--- src/rtl/cfg_width_update_ctrl.sv ---
// cfg_width_update_ctrl: range-checks runtime width change requests, drains the
// downstream datapath, then commits the new width and reports a 2-bit result.
module cfg_width_update_ctrl #(
    parameter int WIDTH_W       = 7,
    parameter int MIN_WIDTH     = 8,
    parameter int MAX_WIDTH     = 64,
    parameter int DEFAULT_WIDTH = 32,
    parameter int TIMEOUT       = 16
) (
    input  logic               clk,
    input  logic               rst_n,
    input  logic               req_valid,
    output logic               req_ready,
    input  logic [WIDTH_W-1:0] req_width,
    input  logic               datapath_idle,
    output logic               cfg_stall,
    output logic               cfg_update,
    output logic [WIDTH_W-1:0] active_width,
    output logic [1:0]         status,
    output logic               resp_valid,
    input  logic               resp_ready,
    output logic [1:0]         resp_result
);
    localparam int CNT_W = $clog2(TIMEOUT + 1);
    localparam logic [1:0] SUCCESS = 2'b00, FAILURE = 2'b01, PENDING = 2'b10, ERROR_CODE = 2'b11;

    typedef enum logic [2:0] {IDLE, CHECK, DRAIN, APPLY, RESP} state_t;

    state_t             state, next;
    logic [WIDTH_W-1:0] req_q;
    logic [CNT_W-1:0]   cnt;
    logic               in_range, drain_last;

    assign in_range   = req_q >= WIDTH_W'(MIN_WIDTH) && req_q <= WIDTH_W'(MAX_WIDTH);
    assign drain_last = cnt == CNT_W'(TIMEOUT - 1);

    always_comb begin
        next        = state;
        req_ready   = state == IDLE;
        cfg_stall   = state == DRAIN || state == APPLY;
        cfg_update  = state == APPLY;
        resp_valid  = state == RESP;
        status      = (state == CHECK || state == DRAIN || state == APPLY) ? PENDING : resp_result;
        case (state)
            IDLE:    next = req_valid ? CHECK : IDLE;
            CHECK:   next = in_range ? DRAIN : RESP;
            DRAIN:   next = datapath_idle ? APPLY : (drain_last ? RESP : DRAIN);
            APPLY:   next = RESP;
            RESP:    next = resp_ready ? IDLE : RESP;
            default: next = IDLE;
        endcase
    end

    always_ff @(posedge clk or negedge rst_n) begin
        if (!rst_n) begin
            state        <= IDLE;
            req_q        <= '0;
            cnt          <= '0;
            active_width <= WIDTH_W'(DEFAULT_WIDTH);
            resp_result  <= SUCCESS;
        end else begin
            state <= next;
            cnt   <= state == DRAIN ? cnt + 1'b1 : '0;
            if (state == IDLE && req_valid)
                req_q <= req_width;
            if (state == CHECK && !in_range)
                resp_result <= FAILURE;
            // idle takes priority over the timeout in the same cycle
            if (state == DRAIN && !datapath_idle && drain_last)
                resp_result <= ERROR_CODE;
            if (state == APPLY) begin
                active_width <= req_q;
                resp_result  <= SUCCESS;
            end
        end
    end
endmodule

--- config.mk ---
export PLATFORM = ihp-sg13g2
export DESIGN_NAME = cfg_width_update_ctrl
export DESIGN_NICKNAME = d
export VERILOG_FILES = /design/src/rtl/cfg_width_update_ctrl.sv
export SDC_FILE = /design/constraint.sdc
export NUM_CORES = 1
export LEC_CHECK = 0
export BUFFER_PORTS_ARGS = -buffer_cell sg13g2_buf_1
export CAP_MARGIN = 20
export CORE_MARGIN = 22
export CORE_UTILIZATION = 40
export DETAILED_ROUTE_END_ITERATION = 12
export PLACE_DENSITY = 0.66
export SKIP_LAST_GASP = 1
export SLEW_MARGIN = 40
export SYNTH_ARGS = -nofsm -noshare
export SYNTH_HDL_FRONTEND = slang
export SYNTH_SLANG_ARGS = --single-unit
--- constraint.sdc ---
create_clock -name clk -period 1 [get_ports clk]
set_clock_uncertainty 0.2 [all_clocks]
set_input_delay 0.2 -clock clk [delete_from_list [all_inputs] [get_ports clk]]
set_output_delay 0.2 -clock clk [all_outputs]
set_load 0.02 [all_outputs]
==> impl_metrics.py, run 1 <==
metrics = {
    "global_routing": {
        "gr-total-overflow": 0,
        "grt_pass1_wl_mm": 5.99,
        "antenna_found_initial": 0,
        "grt_max_degree": 9,
        "grt_use_total": 0.0454,
        "grt_pass1_vias": 923,
    },
    "finish": {
        "syn_to_final_growth_pct": 43.7,
        "fin_nets": 178,
        "n_antenna_cell": 0,
        "final_cell_mix": "buf_1, dfrbpq_1, mux2_1, buf_2, buf_8",
        "drive_gt1_frac": 0.251,
        "final_util": 0.586,
        "final_common_cell": "buf_1",
    },
    "synthesis": {
        "seq_area_frac_synth": 0.613,
        "synth_cell_type_count": 21,
        "synth-simple-area-share": 0.165,
        "synth_xor_area_frac": 0.0303,
        "yosys_register_bits": 24,
        "syn_area_um2": 1920,
        "yosys_warnings": 1,
        "syn_nets": 103,
        "synth-compound-area-share": 0.0445,
        "synth_mux_area_frac": 0.123,
        "syn_inst": 91,
        "synth_comb_area_leader": "simple AND/OR/NAND/NOR gates",
        "synth.avg_cell_area_um2": 21.1,
    },
    "sta": {
        "fmax_ghz": 0.830,
        "tightest_slew_ps": 119,
        "tns_ps": -2050,
        "fin_ws_ps": -205,
        "slew-limit-headroom": 0.953,
        "drv_fanout": 0,
        "finalMaxSlewViolations": 0,
        "fin_crit_ps": 1200,
        "final-setup-viol-count": 29,
        "rsz0062_at_grt": "true",
        "finalCritPeriodShare": 1.20,
        "timing.final.hold_violations": 0,
    },
    "worst_setup_path": {
        "r2r-end": "resp_result[1]",
        "cp_top_family": "simple AND/OR/NAND/NOR gates",
        "cp-start-kind": "flop",
        "critPathSlowestCell": "dfrbpq_2",
        "cp_max_fo": 4,
        "worst-path-stages": 5,
        "crit_path_frequent_cell": "nor2_2",
        "r2r_start": "state[2]",
        "worst-path-buf-inv": 2,
        "critical_path_class": "flop to output port",
        "worstPathRequired_ps": 600,
        "cpPeakStageDelay_ps": 210,
        "crit_chain": "buf_2 -> nor2_2 -> nor2_2 -> or2_1 -> buf_8",
        "endpoint_kind": "output port",
        "rrSetupSlack_ps": -90,
        "rr_worst_depth": 5,
        "worstPathArrival_ps": 800,
    },
    "floorplan": {
        "fp.dieH_um": 113,
        "design.die.area_um2": 12800,
        "die_x_um": 113,
        "core_area_um2": 4700,
        "row_count": 18,
        "start_util": 0.408,
        "tap_cells": 0,
        "ioPinCount": 27,
    },
    "route": {
        "avgRoutedWirePerCell_um": 22.5,
        "ant_nets": 0,
        "vias": 856,
        "first_pass_iters": 4,
        "vias_per_cell": 5.13,
        "wl_mm": 3.76,
        "metal2_length_mm": 2.25,
        "route.detailed.drc": 0,
        "dr.first_iter.drc_count": 52,
        "wl_metal4_um": 145,
        "wl_metal3_mm": 1.37,
    },
    "pwr": {
        "switching_share": 0.261,
        "p_sw_uw": 961,
        "p_leak_nw": 140,
        "power_mw": 3.68,
        "p_seq_frac": 0.536,
        "ir_worst_vdd_mv": 13.5,
        "clkPwrFrac": 0.089,
        "pwr-share-comb": 0.374,
        "p_per_area_nw_per_um2": 1330,
        "p_int_mw": 2.71,
    },
    "min_path": {
        "hold_class": "input pin to async pin",
    },
    "cts": {
        "cts_buffer_depth": 2,
        "cts-buffers-inserted": 5,
        "cts_sinks": 24,
        "path_clk_slew_ps": 70,
        "insertion_delay_ps": 210,
        "cts.htree.levels": 2,
        "cts_tree": "done",
        "clockRootBuffer": "buf_2",
    },
    "status": {
        "violations": "negative setup slack",
        "status": "finished, violations left",
    },
    "flow_run": {
        "cap_violations": 0,
    },
    "placement": {
        "port_buffers": 26,
        "hpwl_mm": 2.84,
        "dp_slack_ps": -40.0,
        "gp_congestion": 0.493,
    },
}
==> flip-flops by register name (all words and copies together), names as in the netlist <==
| name | flops |
|---|---|
| active_width | 7 |
| req_q | 7 |
| cnt | 5 |
| state | 3 |
| resp_result | 2 |
==> power groups by stage <==
stage          clock, mW  sequential (mW)  combinational [mW]
2_1_floorplan          0             2.06               0.549
3_3_place_gp           0             1.98                1.07
6_report           0.328             1.97                1.38
3_5_place_dp           0             1.99                1.09
4_1_cts            0.341             1.97                1.35
5_1_grt            0.378             2.01                1.48
==> layout make-up <==
type / count / area, µm²
Clock buffer: 8 / 67.1
Multi-Input combinational cell: 60 / 711
Timing Repair Buffer: 69 / 755
Inverter: 6 / 36.3
Sequential cell: 24 / 1190
Fill cell: 255 / 1950
==> worst max path at each step <==
stage | from | end | slack (ps)
final | state[1] | status[1] | -200
after global routing | state[2] | cfg_update | -290
after CTS | state[1] | status[1] | -210
after detailed placement | req_q[5] | resp_result[0] | -40
after global placement | state[1] | status[1] | -20
after floorplan | state[0] | req_q[6] | -60
==> timing repair <==
| action | 4_1_cts | 5_1_grt |
|---|---|---|
| resized for setup | 22 | 5 |
| pin swaps | 7 | 1 |
| hold buffers | 7 | 0 |
| setup buffers | 8 | 0 |
| endpoints found under the setup margin | 18 | 34 |
| hold endpoints to repair | 7 | 0 |
==> cells in the mapped netlist <==
cell type | number | area share
a21o_1 | 2 | 0.013
a221oi_1 | 1 | 0.0076
and2_1 | 1 | 0.0047
buf_4 | 1 | 0.0076
dfrbpq_1 | 24 | 0.61
inv_1 | 6 | 0.017
mux2_1 | 13 | 0.12
nand2_1 | 4 | 0.015
nand2_2 | 3 | 0.017
nand2b_1 | 2 | 0.0095
nand3_1 | 2 | 0.0095
nand4_1 | 3 | 0.017
nor2_1 | 10 | 0.038
nor2b_1 | 2 | 0.0095
nor3_1 | 4 | 0.019
nor3_2 | 1 | 0.0085
o21ai_1 | 5 | 0.024
or2_1 | 2 | 0.0095
or4_1 | 1 | 0.0076
xnor2_1 | 1 | 0.0076
xor2_1 | 3 | 0.023
==> metrics by stage <==
step | hold slack (ps) | area, µm² | std cells
6_report | 34.9 | 2760 | 167
5_1_grt | 17.6 | 2760 | 167
4_1_cts | 35.6 | 2730 | 167
3_5_place_dp | 85.3 | 2360 | 144
3_3_place_gp | 74.2 | 2360 | 144
2_1_floorplan | 59.4 | 1940 | 91
==> cell families (layout without fill, tap and decap cells) <==
kind of cell	Yosys count	count (layout)
and+or+nand+nor	35	35
DFF	24	24
muxes	13	13
AOI/OAI and AO/OA	8	8
buffers and inverters	7	83
xor gates and xnor gates	4	4
==> layer usage <==
| layer | up-vias | part of all wire | track usage |
|---|---|---|---|
| Metal1 | 482 | - | - |
| Metal5 | - | 0 | 0 |
| Metal4 | 0 | 0.039 | 0.00309 |
| Metal2 | 354 | 0.60 | 0.134 |
| Metal3 | 20 | 0.36 | 0.0558 |
Power figures use the tool's default switching activity.
==> run 2: changes to the inputs <==
--- a/config.mk
+++ b/config.mk
@@ -5,6 +5,7 @@
 export SDC_FILE = /design/constraint.sdc
 export NUM_CORES = 1
 export LEC_CHECK = 0
+export ABC_AREA = 1
 export BUFFER_PORTS_ARGS = -buffer_cell sg13g2_buf_1
 export CAP_MARGIN = 20
 export CORE_MARGIN = 22
==> run 2 against run 1 <==
  * The flow still finishes with violations (negative setup slack)
  * First-iteration DRC count is 31% lower
  * Worst setup slack better by 47 ps
  * Core utilization is 1.7 points higher
  * Sequential power is 5% lower
  * Maximum frequency is 4.1% higher
  * Synthesized cell count is 23% higher
  * Critical path type unchanged
  * Register-to-register slack worse by 50 ps
  * Final area is 2.8% higher
  * Critical path depth stayed put
==> impl_metrics.py, run 2 <==
metrics = {
    "synthesis": {
        "synth_cell_type_count": 19,
        "syn_nets": 124,
        "syn_area_um2": 1930,
        "post-synth-top-count-cell": "dfrbpq_1",
        "yosys_warnings": 1,
        "synth_top_cell_area_share": 0.608,
        "yosys_register_bits": 24,
        "yosysTopAreaCell": "dfrbpq_1",
        "syn_inst": 112,
        "synth.top_cells.by_count": "dfrbpq_1, nand2_1, inv_1, nor2_1, o21ai_1",
        "synth_area_leaders": "dfrbpq_1, nand2_1, nor2_1",
        "seq_area_frac_synth": 0.608,
        "synth_ff_type": "dfrbpq_1",
        "synth.avg_cell_area_um2": 17.3,
    },
    "worst_setup_path": {
        "worstPathRequired_ps": 600,
        "cp_max_fo": 4,
        "rrSetupSlack_ps": -140,
        "crit_chain": "inv_4 -> nor2_2 -> buf_1 -> nor3_2 -> buf_2",
        "critical_path_class": "flop to output port",
        "r2r-end": "req_q[4]",
        "cpPeakStageDelay_ps": 220,
        "cp-start-kind": "flop",
        "endpoint_kind": "output port",
        "critPathSlowestCell": "dfrbpq_2",
        "worstPathArrival_ps": 760,
        "rr_worst_depth": 6,
        "r2r_start": "state[1]",
    },
    "placement": {
        "gp_congestion": 0.508,
        "dp_cells": 156,
        "hpwl_mm": 2.92,
        "port_buffers": 26,
        "dpl_cell_area_um2": 2270,
    },
    "cts": {
        "path_clk_slew_ps": 70,
        "cts_sinks": 24,
        "clockRootBuffer": "buf_2",
        "cts_tree": "done",
        "insertion_delay_ps": 200,
        "cts.htree.levels": 2,
        "cts-buffers-inserted": 5,
        "cts_buffer_depth": 2,
    },
    "min_path": {
        "hold_path.startpoint": "req_valid",
        "min_path_cells": 4,
        "hold_class": "input pin to flop",
        "hold_end": "state[0]",
    },
    "floorplan": {
        "row_count": 18,
        "ioPinCount": 27,
        "design.die.area_um2": 12900,
        "start_util": 0.411,
        "tap_cells": 0,
        "core_area_um2": 4700,
        "fp.dieH_um": 114,
        "die_x_um": 114,
    },
    "route": {
        "vias_per_cell": 5.16,
        "vias": 965,
        "wl_mm": 3.97,
        "route.detailed.drc": 0,
        "first_pass_iters": 4,
        "dr.first_iter.drc_count": 36,
        "ant_nets": 0,
        "avgRoutedWirePerCell_um": 21.2,
    },
    "sta": {
        "timing.final.hold_violations": 0,
        "drv_fanout": 0,
        "fin_ws_ps": -157,
        "finalCritPeriodShare": 1.16,
        "rsz0062_at_grt": "true",
        "fmax_ghz": 0.864,
        "fin_crit_ps": 1160,
        "tightest_slew_ps": 168,
        "final-setup-viol-count": 24,
        "slew-limit-headroom": 0.933,
        "finalMaxSlewViolations": 0,
    },
    "pwr": {
        "ir_worst_vdd_mv": 8.34,
        "p_per_area_nw_per_um2": 1180,
        "p_leak_nw": 136,
    },
    "finish": {
        "final_cell_mix": "buf_1, dfrbpq_1, nand2_1",
        "fin_nets": 198,
        "syn_to_final_growth_pct": 46.5,
        "final_cell_area_um2": 2830,
        "reg_top3": "active_width: 7 flops, req_q: 7 flops, cnt: 5 flops",
        "final_cells": 187,
        "drive_gt1_frac": 0.289,
        "final_common_cell": "buf_1",
        "n_antenna_cell": 0,
    },
    "status": {
        "status": "finished, violations left",
        "violations": "negative setup slack",
    },
    "global_routing": {
        "grt_pass1_vias": 1016,
        "gr-total-overflow": 0,
        "grt_max_degree": 9,
        "grt_pass1_wl_mm": 6.37,
        "antenna_found_initial": 0,
        "grt_use_total": 0.0471,
    },
    "flow_run": {
        "cap_violations": 0,
    },
}
## run 2: cell count changes after synthesis, moves of 3 or more
cell | previous run | this run
a21oi_1 | 0 | 6
nand2_1 | 4 | 17
o21ai_1 | 5 | 8
inv_1 | 6 | 14
nor2_1 | 10 | 13
nor2_2 | 0 | 3
xor2_1 | 3 | 0
mux2_1 | 13 | 3
nand4_1 | 3 | 0
## run 2: where the power goes
part	switching (mW)	internal, mW	total, mW
Combinational	0.602	0.552	1.15
Clock	0.203	0.134	0.336
Sequential	0.115	1.75	1.87
Total	0.920	2.44	3.36
## run 2: layer usage
metal | wire [µm] | vias to the layer above | GRT usage | share of wire
Metal5 | 0 | - | 0 | 0
Metal4 | 75 | 0 | 0.00115 | 0.019
Metal3 | 1600 | 12 | 0.0616 | 0.40
Metal2 | 2290 | 427 | 0.136 | 0.58
Metal1 | - | 526 | - | -
## run 2: worst max-delay path by stage
stage               slack (ps)  depth (start not counted)     start        endpoint
floorplan                   -4                          5  state[0]        req_q[3]
global placement            -7                          6    cnt[2]  resp_result[0]
detailed placement         -50                          6    cnt[2]  resp_result[0]
CTS                       -170                          5  state[0]       status[0]
global route              -220                          5  state[0]       status[0]
finish                    -160                          5  state[0]       status[0]
## run 2: worst max-delay path, delay by kind of cell, from the launching register on
kind	cells	cell delay, ps
buffers and inverters	3	230
DFF	1	220
and+or+nand+nor	2	110
## run 2: per-stage QoR
stage          setup TNS (ps)  total power [mW]  setup slack, ps   util  hold slack, ps
2_1_floorplan           -16.0              2.43            -4.10      -            59.6
6_report                -2120              3.36             -157  0.603            51.8
5_1_grt                 -3340              3.54             -216  0.603            49.2
4_1_cts                 -1330              3.27             -165  0.577            79.0
3_5_place_dp             -172              2.77            -48.1  0.483            84.3
3_3_place_gp            -7.19              2.75            -7.19  0.483            84.1
## run 2: logic make-up after synthesis
logic type,share of synthesized area
AOI/OAI and AO/OA,0.0657
muxes,0.0281
and+or+nand+nor,0.247
buffers and inverters,0.0516
DFF,0.608
## run 2: layout make-up
type	count	area, µm²
clock buffer	8	67.1
fill	254	1870
inverter	14	90.7
multi-input combinational	72	715
sequential	24	1180
timing repair buffer	69	777
## run 2: what timing repair did
item | CTS | global route
gates cloned | 0 | 0
hold endpoints to repair | 9 | 0
pin swaps | 10 | 9
setup endpoints to repair | 18 | 30
setup buffers | 16 | 3
hold buffers | 9 | 0
gates resized for setup | 25 | 19
==> run 3: changes to the inputs <==
--- a/config.mk
+++ b/config.mk
@@ -12,6 +12,7 @@
 export CORE_UTILIZATION = 40
 export DETAILED_ROUTE_END_ITERATION = 12
 export PLACE_DENSITY = 0.66
+export SKIP_CTS_REPAIR_TIMING = 1
 export SKIP_LAST_GASP = 1
 export SLEW_MARGIN = 40
 export SYNTH_ARGS = -nofsm -noshare
==> run 3 against run 2 <==
  * The run still ends with negative setup slack unresolved
  * Sequential power about the same
  * Cell count decreased by 2.1%
  * Power decreased by 1.3%
  * Clock power about the same
  * Core utilization decreased by 2.0 points
  * Critical path depth unchanged
  * Die area unchanged
  * Combinational power decreased by 4%
  * Global-route usage decreased by 0.41 points
  * Routed wire length decreased by 2.3%
  * Critical endpoint unchanged
==> impl_metrics.py, run 3 (same netlist as run 2, synthesis figures left out) <==
metrics = {
    "finish": {
        "syn_to_final_growth_pct": 41.6,
        "n_fill_cell": 272,
        "fin_nets": 194,
        "multiInputGateArea_um2": 715,
        "drive_gt1_frac": 0.268,
        "reg_top3": "active_width: 7 flops, req_q: 7 flops, cnt: 5 flops",
        "final_cell_mix": "buf_1, dfrbpq_1, nand2_1",
        "final_common_cell": "buf_1",
        "seqCellArea_um2": 1190,
        "final_util": 0.582,
        "n_antenna_cell": 0,
    },
    "route": {
        "route.detailed.drc": 0,
        "vias_per_cell": 5.07,
        "avgRoutedWirePerCell_um": 21.2,
        "dr.first_iter.drc_count": 47,
        "vias": 927,
        "ant_nets": 0,
        "wl_mm": 3.88,
        "first_pass_iters": 4,
    },
    "sta": {
        "finalCritPeriodShare": 1.17,
        "fin_ws_ps": -166,
        "final-setup-viol-count": 19,
        "fmax_ghz": 0.858,
        "tns_ps": -1530,
        "fin_crit_ps": 1170,
        "finalMaxSlewViolations": 0,
        "tightest_slew_ps": 171,
        "slew-limit-headroom": 0.932,
        "timing.final.hold_violations": 0,
        "rsz0062_at_grt": "true",
        "drv_fanout": 0,
    },
    "global_routing": {
        "grt_pass1_vias": 929,
        "antenna_found_initial": 0,
        "grt_max_degree": 9,
        "gr-total-overflow": 0,
        "grt_pass1_wl_mm": 5.80,
        "grt_use_total": 0.0430,
    },
    "pwr": {
        "p_leak_nw": 138,
        "p_sw_uw": 905,
        "switching_share": 0.273,
        "pwr-share-comb": 0.330,
        "ir_worst_vdd_mv": 9.98,
        "clkPwrFrac": 0.101,
        "p_seq_frac": 0.569,
        "p_per_area_nw_per_um2": 1210,
        "p_int_mw": 2.41,
    },
    "cts": {
        "cts_buffer_depth": 2,
        "cts-buffers-inserted": 5,
        "insertion_delay_ps": 200,
        "cts_tree": "done",
        "cts_sinks": 24,
        "path_clk_slew_ps": 70,
        "clockRootBuffer": "buf_2",
        "cts.htree.levels": 2,
    },
    "worst_setup_path": {
        "worstPathRequired_ps": 600,
        "critical_path_class": "flop to output port",
        "rr_worst_depth": 6,
        "cp-start-kind": "flop",
        "endpoint_kind": "output port",
        "worstPathArrival_ps": 770,
        "cp_max_fo": 4,
    },
    "floorplan": {
        "ioPinCount": 27,
        "row_count": 18,
        "die_x_um": 114,
        "fp.dieH_um": 114,
        "start_util": 0.411,
        "design.die.area_um2": 12900,
        "core_area_um2": 4700,
        "tap_cells": 0,
    },
    "status": {
        "status": "finished, violations left",
        "violations": "negative setup slack",
    },
    "placement": {
        "hpwl_mm": 2.92,
        "gp_congestion": 0.508,
        "port_buffers": 26,
    },
    "flow_run": {
        "cap_violations": 0,
    },
    "min_path": {
        "hold_class": "input pin to flop",
        "min_path_cells": 4,
    },
}
==> run 3: critical path, stage by stage (launching register included) <==
cell and delay, ps:
dfrbpq_2 220, inv_4 30, nor2_2 80, buf_1 100, nor3_2 30, buf_2 100
==> run 3: worst paths after layout <==
check / from / to / slack, ps
max: state[0] / status[0] / -170
min: req_valid / state[0] / 60
max reg2reg: state[1] / cnt[2] / -70
min reg2reg: active_width[2] / active_width[2] / 100
max in group asynchronous: rst_n / active_width[4] / 320
min in group asynchronous: rst_n / cnt[4] / 90
==> run 3: power by group through the flow <==
stage	Combinational (mW)	Sequential, mW	Clock (mW)
4_1_cts	0.881	1.86	0.347
2_1_floorplan	0.487	1.95	0
3_3_place_gp	0.866	1.88	0
3_5_place_dp	0.878	1.89	0
5_1_grt	1.21	1.91	0.377
6_report	1.10	1.88	0.335
==> run 3: final cells by class <==
type,instances,share of cell area
sequential,24,0.433
multi-input combinational,72,0.261
inverter,14,0.0325
clock buffer,8,0.0245
timing repair buffer,65,0.249
==> run 3: metrics by stage <==
| step | hold WS (ps) | std cells | setup WS, ps | instance area, µm² | power, mW |
|---|---|---|---|---|---|
| final | 55.3 | 183 | -166 | 2740 | 3.31 |
| after floorplan | 59.6 | 112 | -4.10 | 1970 | 2.43 |
| after global routing | 60.9 | 183 | -229 | 2740 | 3.49 |
| after global placement | 84.1 | 156 | -7.19 | 2270 | 2.75 |
| after detailed placement | 84.3 | 156 | -48.1 | 2270 | 2.77 |
| after CTS | -49.3 | 164 | -259 | 2340 | 3.09 |
==> run 3: metal layers <==
layer / routed length (µm) / track usage
Metal2: 2260 / 0.120
Metal3: 1560 / 0.0604
Metal4: 54 / 0
Metal5: 0 / 0
